<file path="src/rtl/node_pkg.sv">
// node_pkg: shared types and header-field helpers for the node's link buffers.
//   flit_tag_t   - head/tail tags stored alongside each flit data word
//   link_state_e - four-phase link receiver states
//   trk_state_e  - packet tracker states
//   len_w / dest_*_lsb / hdr_width - header field offsets derived from
//                  MAX_PACKET_LEN and NET_ADDR
package node_pkg;

    typedef struct packed {
        logic head;
        logic tail;
    } flit_tag_t;

    localparam int unsigned TAG_W = 2;

    typedef enum logic {
        RX_IDLE = 1'b0,
        RX_WAIT = 1'b1
    } link_state_e;

    typedef enum logic {
        TRK_HEAD = 1'b0,
        TRK_BODY = 1'b1
    } trk_state_e;

    // Width of the payload-length field in the header.
    function automatic int unsigned len_w(input int unsigned max_pkt_len);
        return $clog2(max_pkt_len);
    endfunction

    function automatic int unsigned dest_x_lsb(input int unsigned max_pkt_len);
        return len_w(max_pkt_len);
    endfunction

    function automatic int unsigned dest_y_lsb(input int unsigned max_pkt_len,
                                               input int unsigned net_addr);
        return len_w(max_pkt_len) + net_addr;
    endfunction

    // Total number of header bits that carry routing/length information.
    function automatic int unsigned hdr_width(input int unsigned max_pkt_len,
                                              input int unsigned net_addr);
        return len_w(max_pkt_len) + 2 * net_addr;
    endfunction

endpackage

</file>
<file path="src/rtl/link_fifo.sv">
// link_fifo: synchronous first-word-fall-through FIFO for tagged flits.
//   clk_i, rst_ni - clock, synchronous active-low reset
//   push_i/wdata_i - write one entry (ignored when full)
//   pop_i/rdata_o  - rdata_o is the oldest entry; pop_i removes it (ignored when empty)
//   full_o/empty_o - occupancy flags from the count register
module link_fifo #(
    parameter int unsigned WIDTH = 34,
    parameter int unsigned DEPTH = 8
) (
    input  logic             clk_i,
    input  logic             rst_ni,
    input  logic             push_i,
    input  logic [WIDTH-1:0] wdata_i,
    input  logic             pop_i,
    output logic [WIDTH-1:0] rdata_o,
    output logic             full_o,
    output logic             empty_o
);

    localparam int unsigned PTR_W = $clog2(DEPTH);
    localparam int unsigned CNT_W = PTR_W + 1;

    logic [WIDTH-1:0] mem_q [DEPTH];
    logic [PTR_W-1:0] wr_ptr_q;
    logic [PTR_W-1:0] rd_ptr_q;
    logic [CNT_W-1:0] count_q;
    logic             do_push;
    logic             do_pop;

    assign full_o  = (count_q == CNT_W'(DEPTH));
    assign empty_o = (count_q == '0);
    assign do_push = push_i && !full_o;
    assign do_pop  = pop_i && !empty_o;
    assign rdata_o = mem_q[rd_ptr_q];

    // Storage array carries no reset; validity is tracked by count_q.
    always_ff @(posedge clk_i) begin
        if (do_push) begin
            mem_q[wr_ptr_q] <= wdata_i;
        end
    end

    // Pointers wrap naturally because DEPTH is a power of two.
    always_ff @(posedge clk_i) begin
        if (!rst_ni) begin
            wr_ptr_q <= '0;
            rd_ptr_q <= '0;
            count_q  <= '0;
        end else begin
            if (do_push) begin
                wr_ptr_q <= wr_ptr_q + PTR_W'(1);
            end
            if (do_pop) begin
                rd_ptr_q <= rd_ptr_q + PTR_W'(1);
            end
            case ({do_push, do_pop})
                2'b10:   count_q <= count_q + CNT_W'(1);
                2'b01:   count_q <= count_q - CNT_W'(1);
                default: count_q <= count_q;
            endcase
        end
    end

endmodule

</file>
<file path="src/rtl/link_rx_buffer.sv">
// link_rx_buffer: receive side of one mesh link feeding a router input port.
// Completes the four-phase S_Req/S_Ack handshake, tags flits head/tail from
// the header length field, buffers them in link_fifo and offers them to the
// crossbar over Out_Valid/Out_Ready.
//   Clock, nReset         - clock, synchronous active-low reset
//   S_Req, S_Ack, S_Data  - upstream link (S_Data sampled in the capture cycle)
//   Out_Valid/Ready/Data  - FIFO head flit towards the router
//   Out_Head, Out_Tail    - tags of the presented flit
//   Flit_Count, Pkt_Count - statistics, present only with LINK_RX_STATS_EN
//                           defined; tied to zero otherwise
module link_rx_buffer
    import node_pkg::*;
#(
    parameter int unsigned DATA_WIDTH     = 32,
    parameter int unsigned MAX_PACKET_LEN = 8,
    parameter int unsigned NET_ADDR       = 4,
    parameter int unsigned DEPTH          = 8
) (
    input  logic                  Clock,
    input  logic                  nReset,
    input  logic                  S_Req,
    output logic                  S_Ack,
    input  logic [DATA_WIDTH-1:0] S_Data,
    output logic                  Out_Valid,
    input  logic                  Out_Ready,
    output logic [DATA_WIDTH-1:0] Out_Data,
    output logic                  Out_Head,
    output logic                  Out_Tail,
    output logic [15:0]           Flit_Count,
    output logic [15:0]           Pkt_Count
);

    localparam int unsigned LEN_W   = len_w(MAX_PACKET_LEN);
    localparam int unsigned ENTRY_W = TAG_W + DATA_WIDTH;

    // Elaboration-time parameter sanity.
    if (hdr_width(MAX_PACKET_LEN, NET_ADDR) > DATA_WIDTH) begin : g_bad_hdr
        $error("header fields do not fit in DATA_WIDTH");
    end
    if (DEPTH < 2 || (DEPTH & (DEPTH - 1)) != 0) begin : g_bad_depth
        $error("DEPTH must be a power of two >= 2");
    end

    link_state_e       state_q, state_d;
    trk_state_e        trk_q, trk_d;
    logic [LEN_W-1:0]  rem_q, rem_d;
    logic              ack_q, ack_d;
    logic              push;
    logic              pop;
    flit_tag_t         wr_tag;
    flit_tag_t         rd_tag;
    logic [ENTRY_W-1:0] rd_entry;
    logic              fifo_full;
    logic              fifo_empty;

    // Link handshake and packet tracking; tracker only moves on a FIFO write.
    always_comb begin
        state_d = state_q;
        trk_d   = trk_q;
        rem_d   = rem_q;
        ack_d   = ack_q;
        push    = 1'b0;
        wr_tag  = '0;

        case (state_q)
            RX_IDLE: begin
                if (S_Req && !fifo_full) begin
                    push    = 1'b1;
                    ack_d   = 1'b1;
                    state_d = RX_WAIT;
                end
            end
            RX_WAIT: begin
                if (!S_Req) begin
                    ack_d   = 1'b0;
                    state_d = RX_IDLE;
                end
            end
            default: state_d = RX_IDLE;
        endcase

        if (push) begin
            if (trk_q == TRK_HEAD) begin
                wr_tag.head = 1'b1;
                if (S_Data[LEN_W-1:0] == '0) begin
                    wr_tag.tail = 1'b1;
                end else begin
                    rem_d = S_Data[LEN_W-1:0];
                    trk_d = TRK_BODY;
                end
            end else begin
                rem_d = rem_q - LEN_W'(1);
                if (rem_q == LEN_W'(1)) begin
                    wr_tag.tail = 1'b1;
                    trk_d       = TRK_HEAD;
                end
            end
        end
    end

    always_ff @(posedge Clock) begin
        if (!nReset) begin
            state_q <= RX_IDLE;
            trk_q   <= TRK_HEAD;
            rem_q   <= '0;
            ack_q   <= 1'b0;
        end else begin
            state_q <= state_d;
            trk_q   <= trk_d;
            rem_q   <= rem_d;
            ack_q   <= ack_d;
        end
    end

    link_fifo #(
        .WIDTH (ENTRY_W),
        .DEPTH (DEPTH)
    ) u_fifo (
        .clk_i   (Clock),
        .rst_ni  (nReset),
        .push_i  (push),
        .wdata_i ({wr_tag, S_Data}),
        .pop_i   (pop),
        .rdata_o (rd_entry),
        .full_o  (fifo_full),
        .empty_o (fifo_empty)
    );

    assign pop       = Out_Ready && !fifo_empty;
    assign rd_tag    = flit_tag_t'(rd_entry[ENTRY_W-1 -: TAG_W]);
    assign S_Ack     = ack_q;
    assign Out_Valid = !fifo_empty;
    // Stale storage is hidden while empty so the port reads zero.
    assign Out_Data  = fifo_empty ? '0 : rd_entry[DATA_WIDTH-1:0];
    assign Out_Head  = !fifo_empty && rd_tag.head;
    assign Out_Tail  = !fifo_empty && rd_tag.tail;

`ifdef LINK_RX_STATS_EN
    logic [15:0] flit_cnt_q;
    logic [15:0] pkt_cnt_q;

    // Free-running statistics, wrapping at 16 bits.
    always_ff @(posedge Clock) begin
        if (!nReset) begin
            flit_cnt_q <= '0;
            pkt_cnt_q  <= '0;
        end else if (push) begin
            flit_cnt_q <= flit_cnt_q + 16'd1;
            if (wr_tag.tail) begin
                pkt_cnt_q <= pkt_cnt_q + 16'd1;
            end
        end
    end

    assign Flit_Count = flit_cnt_q;
    assign Pkt_Count  = pkt_cnt_q;
`else
    assign Flit_Count = '0;
    assign Pkt_Count  = '0;
`endif

endmodule

</file>
<file path="config.mk">
export PLATFORM = asap7
export DESIGN_NAME = link_rx_buffer
export DESIGN_NICKNAME = d
export VERILOG_FILES = /design/src/rtl/node_pkg.sv /design/src/rtl/link_fifo.sv /design/src/rtl/link_rx_buffer.sv
export SDC_FILE = /design/constraint.sdc
export NUM_CORES = 1
export LEC_CHECK = 0
export ABC_AREA = 0
export CAP_MARGIN = 20
export CORE_MARGIN = 2
export CORE_UTILIZATION = 30
export CORNER = BC
export CTS_BUF_LIST = BUFx4_ASAP7_75t_R BUFx8_ASAP7_75t_R
export CTS_CLUSTER_SIZE = 16
export DETAILED_ROUTE_END_ITERATION = 16
export DONT_BUFFER_PORTS = 1
export SKIP_CTS_REPAIR_TIMING = 1
export SYNTH_ARGS = -nofsm -noshare
export SYNTH_HDL_FRONTEND = slang
export SYNTH_HIERARCHICAL = 1
export SYNTH_MINIMUM_KEEP_SIZE = 0
export SYNTH_SLANG_ARGS = --single-unit
export TNS_END_PERCENT = 20
</file>
<file path="constraint.sdc">
# times in ps, capacitances in fF
create_clock -name Clock -period 420 [get_ports Clock]
set_clock_uncertainty 15 [all_clocks]
set_input_delay 84 -clock Clock [delete_from_list [all_inputs] [get_ports Clock]]
set_output_delay 84 -clock Clock [all_outputs]
set_load 1 [all_outputs]
</file>
Word-level counts from Yosys, hierarchy flattened
Memories as Yosys holds them, arrays and structs flattened. A register that Yosys moved wholly into a read port is not among the register bits.
Index checks and enable logic that the tools add are counted.

storage, ports and cells
  memories kept = 1
  input bits = 36
  register bits = 16
  word-level logic and storage cells = 57
  RAM bits = 272
  output and inout bits = 68

memory list
  name          depth  width  rd ports  clocked after memory_dff  wr ports  line             text
  u_fifo.mem_q  8      34     1         1                         1         link_fifo.sv:23  logic [WIDTH-1:0] mem_q [DEPTH];

operators by class
  reduce and logical (&&, ||, !) cells = 13
  bitwise operators = 1
  multiplexer cells = 23
  equality and inequality tests = 7
  add/sub/neg operators = 5

operator list
  kind                                                                 number
  32-bit two-way mux                                                   1
  1-bit two-way mux                                                    14
  3-bit two-way mux                                                    4
  4-bit one-hot mux with 2 select lines                                1
  3-bit by 1-bit adder with 3-bit output (second input constant)       2
  1-bit logical AND                                                    6
  2-bit != test (second input constant)                                3
  4-bit by 1-bit adder with 4-bit output (second input constant)       1
  4-bit == test (second input constant)                                1
  4-bit logical NOT                                                    1
  1-bit one-hot mux with 2 select lines                                2
  2-bit AND reduction                                                  2
  4-bit by 1-bit subtractor with 4-bit output (second input constant)  1
  3-bit by 1-bit == test with 1-bit output (second input constant)     1
  3-bit logical NOT                                                    1
  3-bit by 1-bit subtractor with 3-bit output (second input constant)  1
  2-bit by 1-bit == test with 1-bit output (second input constant)     1
  2-bit == test (second input constant)                                1
  1-bit logical NOT                                                    2
  2-bit two-way mux                                                    1
  2-bit nonzero test                                                   1
  1-bit inverter                                                       1

Logic depth before layout (Yosys ltp)
Gate-level depths: netlist (run 1).

  word-level depth = 8
  depth in mapped cells = 14
  mapped depth without buffers = 11

By module
Netlist (run 1), hierarchy kept.

by module, submodules not included
  module          seq. area each (um^2)  area each (um^2)  cells each  times used
  link_fifo       83.106                 205.520           1516        1
  link_rx_buffer  1.750                  11.154            119         1

Worst setup path before layout (run 1)
Ideal clock, no wire load.

  kind = reg2reg
  start = reg u_fifo.count_q[2]
  end = reg u_fifo.count_q[2]
  library setup time = 7.8 ps
  required time = 397.2 ps
  setup slack = 112.1 ps
  clock period less this slack = 307.9 ps
  buffers on the path = 2
  stages on the path, launching flop included = 14
  arrival = 285.0 ps
  cells stage by stage = DFFHQNx1 AND3x1 AND2x2 INVx1 AND3x1 BUFx3 BUFx2 OAI21x1 OA211x2 FAx1 INVx1 OA211x2 AO22x1 AO21x1

between the ends
  longest elaborated chain between the ends = 8
  elaborated cells between the ends (all ways) = 16
  classes of those cells = add/sub: 2; eq/ne: 3; mux: 3; reduce/logical: 8

ends and longest elaborated chain
  what                                                                                line                  text
  start: declaration                                                                  link_fifo.sv:26       logic [CNT_W-1:0] count_q;
  start signal: assignment                                                            link_fifo.sv:57       2'b10: count_q <= count_q + CNT_W'(1);
  start signal: assignment                                                            link_fifo.sv:58       2'b01: count_q <= count_q - CNT_W'(1);
  start signal: assignment                                                            link_fifo.sv:59       default: count_q <= count_q;
  4-bit == test *                                                                     link_fifo.sv:30       assign full_o = (count_q == CNT_W'(DEPTH));
  via fifo_full                                                                       link_rx_buffer.sv:53  logic fifo_full;
  1-bit logical NOT *                                                                 link_rx_buffer.sv:67  if (S_Req && !fifo_full) begin
  1-bit logical AND *                                                                 link_rx_buffer.sv:67
  1-bit two-way mux *                                                                 link_rx_buffer.sv:67
  1-bit two-way mux *                                                                 link_rx_buffer.sv:65  case (state_q)
  via push                                                                            link_rx_buffer.sv:48  logic push;
  1-bit logical AND *                                                                 link_fifo.sv:32       assign do_push = push_i && !full_o;
  2-bit by 1-bit == test with 1-bit output / 2-bit == test (equally long branches)    link_fifo.sv:56       case ({do_push, do_pop})
  4-bit one-hot mux with 2 select lines / 2-bit nonzero test (equally long branches)  n/a

The timed path passes the listed nets; every way through them passes the cells marked *.
A chain may end at the register's enable or synchronous reset.

==> results.cfg, run 1 <==
[yosys]
synth_area_um2 = 216.7
yosysUniqueCellTypes = 34
ys_async_sr_fraction = 0
syn_inst = 1635
ys_seq_area_frac = 0.3916
synth-seq-cells = 291
synth_area_per_cell_um2 = 0.1325
yosys_warnings = 33
synthFlopType = DFFHQNx1

[timing]
setup_viol = 0
fmax_mhz = 2497
timing.final.crit_share = 0.9535
rsz0062_at_grt = no
slew_viol_final = 0
setup_ws_ps = 19.53
fin_setup_tns_ps = 0
maxSlewHeadroom = 0.4746
hold_viol_final = 0
min_period_ps = 400.5
worst_slew_pin_slew_ps = 168.1
fin_hold_ws_ps = 9.522

[detailed_routing]
drt_wl_total_mm = 5.019
viasPerCell = 7.760
wl_per_cell_um = 2.761
remaining_drc_errors = 0
drt_first_pass_iters = 4
num_vias = 14110
drtIter0Drc = 275
ant_nets = 0

[finish]
design_area_um2 = 218.9
final_cell_mix = DFFHQNx1, AOI21x1, AO21x1, AO21x2, INVx1
drive_gt1_frac = 0.3111
nNetsFinal = 1587
fill_cells = 3196
final_common_cell = DFFHQNx1
diodes = 0
stdcell_count = 1818
area_growth_pct = 1.037
final_util = 0.3089

[power_and_ir_drop]
internal_power_mw = 2.613
p_total_mw = 3.674
peakVddDrop_mv = 3.801
p_per_area_mw_per_mm2 = 16780
p_leak_nw = 137.2
clockPowerShare = 0.255
pwr-share-seq = 0.441
switching_share = 0.2888
combPwrFrac = 0.305
p_sw_mw = 1.061

[place]
hpwl_mm = 2.922
dpl_cell_area_um2 = 209.5
finalWeightedCongestion = 0.5261
place_inst = 1758
port_buffers = 0
pre_cts_slack_ps = 95.44

[clock_tree]
clock-sinks = 291
clock_latency_ps = 60
cts_buffer_depth = 3
cts.reportedPaths.clkPinSlew_ps = 12
cts_tree = done
cts_inserted_buffers = 36
cts-root-buf = BUFx8
htreeDepth = 2

[critical_path]
crit_cells = 5
path_max_fanout = 108
crit_arrival_ps = 301
required_ps = 321
start_kind = flop
endpoint = Out_Data[18]
cp_slowest_cell = OA211x2
critPathMaxStageDelay_ps = 65
critPathCaptureType = primary output
ff2ff_setup_slack_ps = 105
path_buf_inv = 1
crit_type = reg2out
crit_family = compound AO/OA/AOI/OAI gates
reg2reg_from = u_fifo/count_q[3]
timing.rr.end = u_fifo/mem_q[0][16]
path_cells = BUFx10 > OA211x2 > OR3x1 > OA21x2 > AND2x2
reg2regPathDepth = 7

[global_routing]
grt_pass1_vias = 12760
grt_pass1_wl_mm = 7.470
grt_max_degree = 109
gr-usage-all-layers = 0.06094
grt-ovfl-total = 0

[run]
maxCapViolCount = 0

[floorplan]
initial_utilization = 0.3057
fp.dieW_um = 30.87
rows = 98
core_um2 = 708.7
die_h_um = 30.87
num_io_pins = 104
dieArea_um2 = 953.2

[worst_hold_path]
hp-class = in2reg

[outcome]
outcome = complete, no violations
power groups by stage:
stage	logic, mW	registers, mW	clock network (mW)
2_1_floorplan	1.08	1.63	0
3_3_place_gp	1.12	1.65	0
3_5_place_dp	1.12	1.66	0
4_1_cts	1.13	1.62	0.944
5_1_grt	1.18	1.63	0.976
6_report	1.12	1.62	0.935
per-layer routing:
metal / track usage / wire length [um] / up-vias
M2: 0.1371 / 1968 / 7964
M4: 0.02197 / 482 / 111
M3: 0.1242 / 2424 / 661
M6: 0 / 0 / 0
M5: 0.01242 / 143 / 0
M1: - / - / 5372
M7: 0 / 0 / -
state kept, by name, indices dropped and copies added (netlist names), named ones only:
name / count
state_q: 1
rem_q: 3
u_fifo/count_q: 4
S_Ack: 1
u_fifo/wr_ptr_q: 3
trk_q: 1
u_fifo/rd_ptr_q: 3
u_fifo/mem_q: 272
cell families after synthesis:
logic type	share of synthesized area
AO/OA/AOI/OAI	0.3865
XOR/XNOR	0.002961
adder cells (fa/ha/maj)	0.0009421
buffers and inverters	0.1122
flip-flops	0.3916
other	0.0002019
AND/OR/NAND/NOR	0.1055
synthesized netlist by cell type, types with 2 or more instances:
library cell | instances | area, um2
NAND2x1 | 106 | 9.273
DFFHQNx1 | 291 | 84.86
AO32x1 | 2 | 0.2333
OAI21x1 | 38 | 4.432
OA211x2 | 112 | 13.06
AO21x2 | 147 | 15.00
BUFx2 | 131 | 9.550
INVx1 | 123 | 5.380
OR2x2 | 35 | 3.062
XNOR2x2 | 2 | 0.3208
NOR2x1 | 7 | 0.6124
BUFx12f | 26 | 6.823
XOR2x2 | 2 | 0.3208
OR3x1 | 35 | 3.062
AO21x1 | 166 | 14.52
AOI21x1 | 274 | 31.96
OR4x1 | 2 | 0.2041
AND2x4 | 5 | 0.7290
AO22x1 | 2 | 0.2624
AND2x2 | 54 | 4.724
BUFx3 | 12 | 1.050
AND3x1 | 6 | 0.5249
AO33x2 | 2 | 0.2916
BUFx6f | 9 | 1.312
OA21x2 | 37 | 3.776
final cells by class:
cell class	instances	area, um2	share of cell area
well taps	246	7.173	0.03277
clock inverters	2	0.1604	0.0007326
inverters	124	5.497	0.02511
repair buffers	25	3.003	0.01372
clock buffers	58	9.200	0.04202
flip-flops and latches	291	84.91	0.3879
tie cells	32	1.400	0.006394
multi-input cells	1040	107.6	0.4914
how the worst min path moves through the flow:
stage                       start                  end  slack (ps)  depth (start not counted)
6_report               S_Data[10]  u_fifo/mem_q[2][10]          10                          1
5_1_grt                S_Data[10]  u_fifo/mem_q[2][10]           6                          1
4_1_cts                S_Data[24]  u_fifo/mem_q[1][24]           6                          1
3_5_place_dp   u_fifo/mem_q[6][4]   u_fifo/mem_q[6][4]          31                          2
3_3_place_gp   u_fifo/mem_q[6][6]   u_fifo/mem_q[6][6]          30                          2
2_1_floorplan  u_fifo/mem_q[6][0]   u_fifo/mem_q[6][0]          30                          2
Power figures use the tool's default switching activity.
==> run 2, diff against run 1 <==
CTS_BUF_LIST = BUFx4_ASAP7_75t_R   (was BUFx4_ASAP7_75t_R BUFx8_ASAP7_75t_R)
==> results.cfg, run 2 (synthesis results as in run 1) <==
[critical_path]
crit_arrival_ps = 313
ff2ff_setup_slack_ps = 102
path_buf_inv = 2
path_cells = INVx2 > BUFx6f > OA211x2 > OR3x1 > OA21x2 > AND2x2
start_kind = flop
required_ps = 321
critPathMaxStageDelay_ps = 57
cp_slowest_cell = DFFHQNx3
crit_family = compound AO/OA/AOI/OAI gates
crit_cells = 6
path_max_fanout = 34
reg2reg_from = u_fifo/count_q[1]
critPathCaptureType = primary output
timing.rr.end = u_fifo/mem_q[3][6]
endpoint = Out_Data[25]
crit_type = reg2out
reg2regPathDepth = 8

[floorplan]
dieArea_um2 = 953.2
fp.dieW_um = 30.87
die_h_um = 30.87
rows = 98
initial_utilization = 0.3057
num_io_pins = 104
core_um2 = 708.7

[detailed_routing]
viasPerCell = 7.721
wl_per_cell_um = 2.730
drt_wl_total_mm = 5.118
drt_first_pass_iters = 4
num_vias = 14480
remaining_drc_errors = 0
drtIter0Drc = 291
ant_nets = 0

[clock_tree]
clock-sinks = 291
cts_inserted_buffers = 50
htreeDepth = 2
cts.reportedPaths.clkPinSlew_ps = 13
cts_buffer_depth = 3
cts-root-buf = BUFx4
clock_latency_ps = 74
cts_tree = done

[finish]
fill_cells = 3232
regMostFlops = u_fifo/mem_q
area_growth_pct = 1.689
nNetsFinal = 1635
largest_reg_flops = 272
final_cell_mix = DFFHQNx1, AOI21x1, AO21x1, AO21x2, INVx1
multi_input_area_um2 = 107.6
seq_area_um2 = 84.91
largestRegisters = u_fifo/mem_q: 272 flops, u_fifo/count_q: 4 flops
final_common_cell = DFFHQNx1
drive_gt1_frac = 0.3352
diodes = 0

[global_routing]
grt-ovfl-total = 0
gr-usage-all-layers = 0.06176
grt_pass1_vias = 12990
grt_pass1_wl_mm = 7.532
grt_max_degree = 109

[run]
maxCapViolCount = 0

[place]
hpwl_mm = 2.922
port_buffers = 0
finalWeightedCongestion = 0.5261

[power_and_ir_drop]
p_total_mw = 3.567
p_leak_nw = 137.3
peakVddDrop_mv = 3.119
p_per_area_mw_per_mm2 = 16190

[timing]
setup_viol = 0
timing.final.crit_share = 0.9818
rsz0062_at_grt = yes
worst_slew_pin_slew_ps = 176.1
slew_viol_final = 0
fin_setup_tns_ps = 0
hold_viol_final = 0
min_period_ps = 412.4
maxSlewHeadroom = 0.4496
fmax_mhz = 2425

[worst_hold_path]
hp-class = in2reg

[outcome]
outcome = complete, no violations
==> run 2: cell count changes in the layout (fill, tap and decap cells not counted) <==
cell,change
BUFx4,+61
BUFx8,-44
BUFx2,+33
INVx2,+8
BUFx10,-1
BUFx16f,+1
INVx5,-1
==> run 2: per-layer routing <==
metal	wire length, um	global-route usage	share of wire	vias to the layer above
M6	0	0	0	0
M4	458	0.02488	0.089	140
M2	2034	0.1360	0.40	8209
M7	0	0	0	-
M1	-	-	-	5477
M5	144	0.01476	0.028	0
M3	2481	0.1248	0.48	650
==> run 2: through the flow <==
| step | hold slack, ps | utilization | instances | cell area (um2) | setup WS, ps |
|---|---|---|---|---|---|
| floorplan | 29.51 | - | 1666 | 218.0 | 112.1 |
| global route | 0.3629 | 0.3109 | 1875 | 220.3 | -6.369 |
| detailed placement | 30.68 | 0.2956 | 1758 | 209.5 | 95.44 |
| global placement | 30.38 | 0.2956 | 1758 | 209.5 | 97.21 |
| finish | 8.211 | 0.3109 | 1875 | 220.3 | 7.630 |
| CTS | -9.433 | 0.3070 | 1841 | 217.6 | 14.39 |
==> run 2: worst register-to-register path, stage by stage, from the launching register on <==
cell and delay [ps]:
DFFHQNx1 59, AND3x1 29, AND2x2 17, INVx1 9
AND3x1 21, OA211x2 43, BUFx6f 26, AOI21x1 74
AO21x2 17
==> run 2: final cells by class <==
cell class / instances / area share
Clock buffer: 74 / 0.03428
Clock inverter: 9 / 0.002382
Inverter: 124 / 0.02495
Multi-Input combinational cell: 1040 / 0.4882
Sequential cell: 291 / 0.3854
Tap cell: 246 / 0.03256
Tie cell: 32 / 0.006353
Timing Repair Buffer: 59 / 0.02587
==> run 2: worst min path at each step <==
stage | slack (ps) | cells past startpoint | endpoint | start
after CTS | -9 | 1 | u_fifo/mem_q[2][24] | S_Data[24]
final | 8 | 1 | state_q | nReset
after floorplan | 30 | 2 | u_fifo/mem_q[6][0] | u_fifo/mem_q[6][0]
after detailed placement | 31 | 2 | u_fifo/mem_q[6][4] | u_fifo/mem_q[6][4]
after global routing | 0.4 | 1 | state_q | S_Req
after global placement | 30 | 2 | u_fifo/mem_q[6][6] | u_fifo/mem_q[6][6]
==> run 2: power by group <==
group	internal, mW	switching (mW)
Clock	0.421	0.387
Combinational	0.638	0.504
Sequential	1.42	0.195
==> run 3, diff against run 2 <==
CELL_PAD_IN_SITES_DETAIL_PLACEMENT = 0   (was not set)
CELL_PAD_IN_SITES_GLOBAL_PLACEMENT = 1   (was not set)
PLACE_DENSITY_LB_ADDON = 0.1   (was not set)
==> results.cfg, run 3 (synthesis results as in run 1) <==
[floorplan]
die_h_um = 30.87
initial_utilization = 0.3057
dieArea_um2 = 953.2
fp.dieW_um = 30.87
num_io_pins = 104
rows = 98
core_um2 = 708.7

[clock_tree]
cts-root-buf = BUFx4
clock_latency_ps = 76
cts.reportedPaths.clkPinSlew_ps = 13
htreeDepth = 2
cts_tree = done
cts_inserted_buffers = 55
cts_buffer_depth = 3
clock-sinks = 291

[finish]
final_util = 0.3123
final_cell_mix = DFFHQNx1, AOI21x1, AO21x1, AO21x2, INVx1
largestRegisters = u_fifo/mem_q: 272 flops, u_fifo/count_q: 4 flops
largest_reg_flops = 272
drive_gt1_frac = 0.3413
design_area_um2 = 221.4
diodes = 0
area_growth_pct = 2.160
fill_cells = 3374
regMostFlops = u_fifo/mem_q
final_common_cell = DFFHQNx1
nNetsFinal = 1648

[detailed_routing]
remaining_drc_errors = 0
viasPerCell = 7.615
drt_first_pass_iters = 4
drt_wl_total_mm = 5.637
wl_m3_mm = 2.693
wl_m4_um = 325
num_vias = 14370
wl_per_cell_um = 2.987
ant_nets = 0
wirelength_m2_mm = 2.457
drtIter0Drc = 183

[run]
maxCapViolCount = 0

[critical_path]
crit_arrival_ps = 303
critPathMaxStageDelay_ps = 56
cp_slowest_cell = DFFHQNx3
path_max_fanout = 95
required_ps = 321
critPathCaptureType = primary output
reg2regPathDepth = 8
crit_type = reg2out
start_kind = flop
path_cells = BUFx12f > OA211x2 > OR3x1 > OA21x2 > AND2x2

[outcome]
outcome = complete, no violations

[timing]
worst_slew_pin_slew_ps = 174.2
fmax_mhz = 2485
fin_hold_ws_ps = 12.06
timing.final.crit_share = 0.9579
fin_setup_tns_ps = 0
rsz0062_at_grt = no
min_period_ps = 402.3
slew_viol_final = 0
setup_viol = 0
maxSlewHeadroom = 0.4555
hold_viol_final = 0

[global_routing]
grt_pass1_wl_mm = 8.134
gr-usage-all-layers = 0.06862
use_m2 = 0.1619
grt-ovfl-total = 0
m3_usage = 0.1369
top_usage_layer = M2
grt_pass1_vias = 12850
grt_max_degree = 96
gr-usage-m4 = 0.01934

[power_and_ir_drop]
p_leak_nw = 137.7
peakVddDrop_mv = 3.498
p_per_area_mw_per_mm2 = 16440

[worst_hold_path]
holdPathStages = 2
hp-class = in2reg

[place]
finalWeightedCongestion = 0.5230
port_buffers = 0
hpwl_mm = 3.140
dpl_cell_area_um2 = 209.8
## run 3: changes by cell type in the layout (fill, tap and decap cells not counted)
| cell | delta |
|---|---|
| INVx2 | -5 |
| INVx1 | -2 |
| BUFx2 | +3 |
| BUFx3 | +10 |
| BUFx12f | +1 |
| BUFx16f | -1 |
| BUFx6f | -4 |
| BUFx8 | -1 |
| BUFx4 | +11 |
## run 3: cell type report
type                            count  area, um2  area share
Tie cell                           32      1.400    0.006323
Inverter                          124      5.526     0.02496
Clock inverter                      2     0.1166   0.0005269
Multi-Input combinational cell   1040      107.6      0.4860
Tap cell                          246      7.173     0.03241
Sequential cell                   291      84.91      0.3836
Timing Repair Buffer               67      5.978     0.02701
Clock buffer                       85      8.675     0.03919
## run 3: layer usage
layer / part of all wire / vias up
M4: 0.058 / 143
M7: 0 / -
M1: - / 5502
M3: 0.48 / 500
M6: 0 / 0
M2: 0.44 / 8224
M5: 0.028 / 0
## run 3: worst max-delay path, delay by kind of cell, from the launching register on
kind	cells	cell delay (ps)
compound gates	2	65
buf+inv	1	21
flops	1	56
simple gates	2	36
## run 3: power breakdown
group / internal [mW] / switching (mW)
Sequential: 1.42 / 0.193
Combinational: 0.642 / 0.502
Clock: 0.477 / 0.402
## run 3: path summary, 6_finish.rpt
kind,startpoint,end,slack (ps)
worst max-delay path,flop,Out_Data[8],18
worst min-delay path,S_Data[1],rem_q[1],12
worst max register to register,u_fifo/count_q[1],u_fifo/mem_q[2][30],100
worst min register to register,u_fifo/mem_q[6][1],u_fifo/mem_q[6][1],30
## run 3: stage by stage
step | worst slack, ps | cells | power [mW]
global placement | 89.10 | 1764 | 2.779
finish | 17.66 | 1887 | 3.640
global route | 0.7244 | 1887 | 3.782
CTS | 10.34 | 1851 | 3.648
floorplan | 112.1 | 1666 | 2.710
detailed placement | 90.01 | 1764 | 2.785
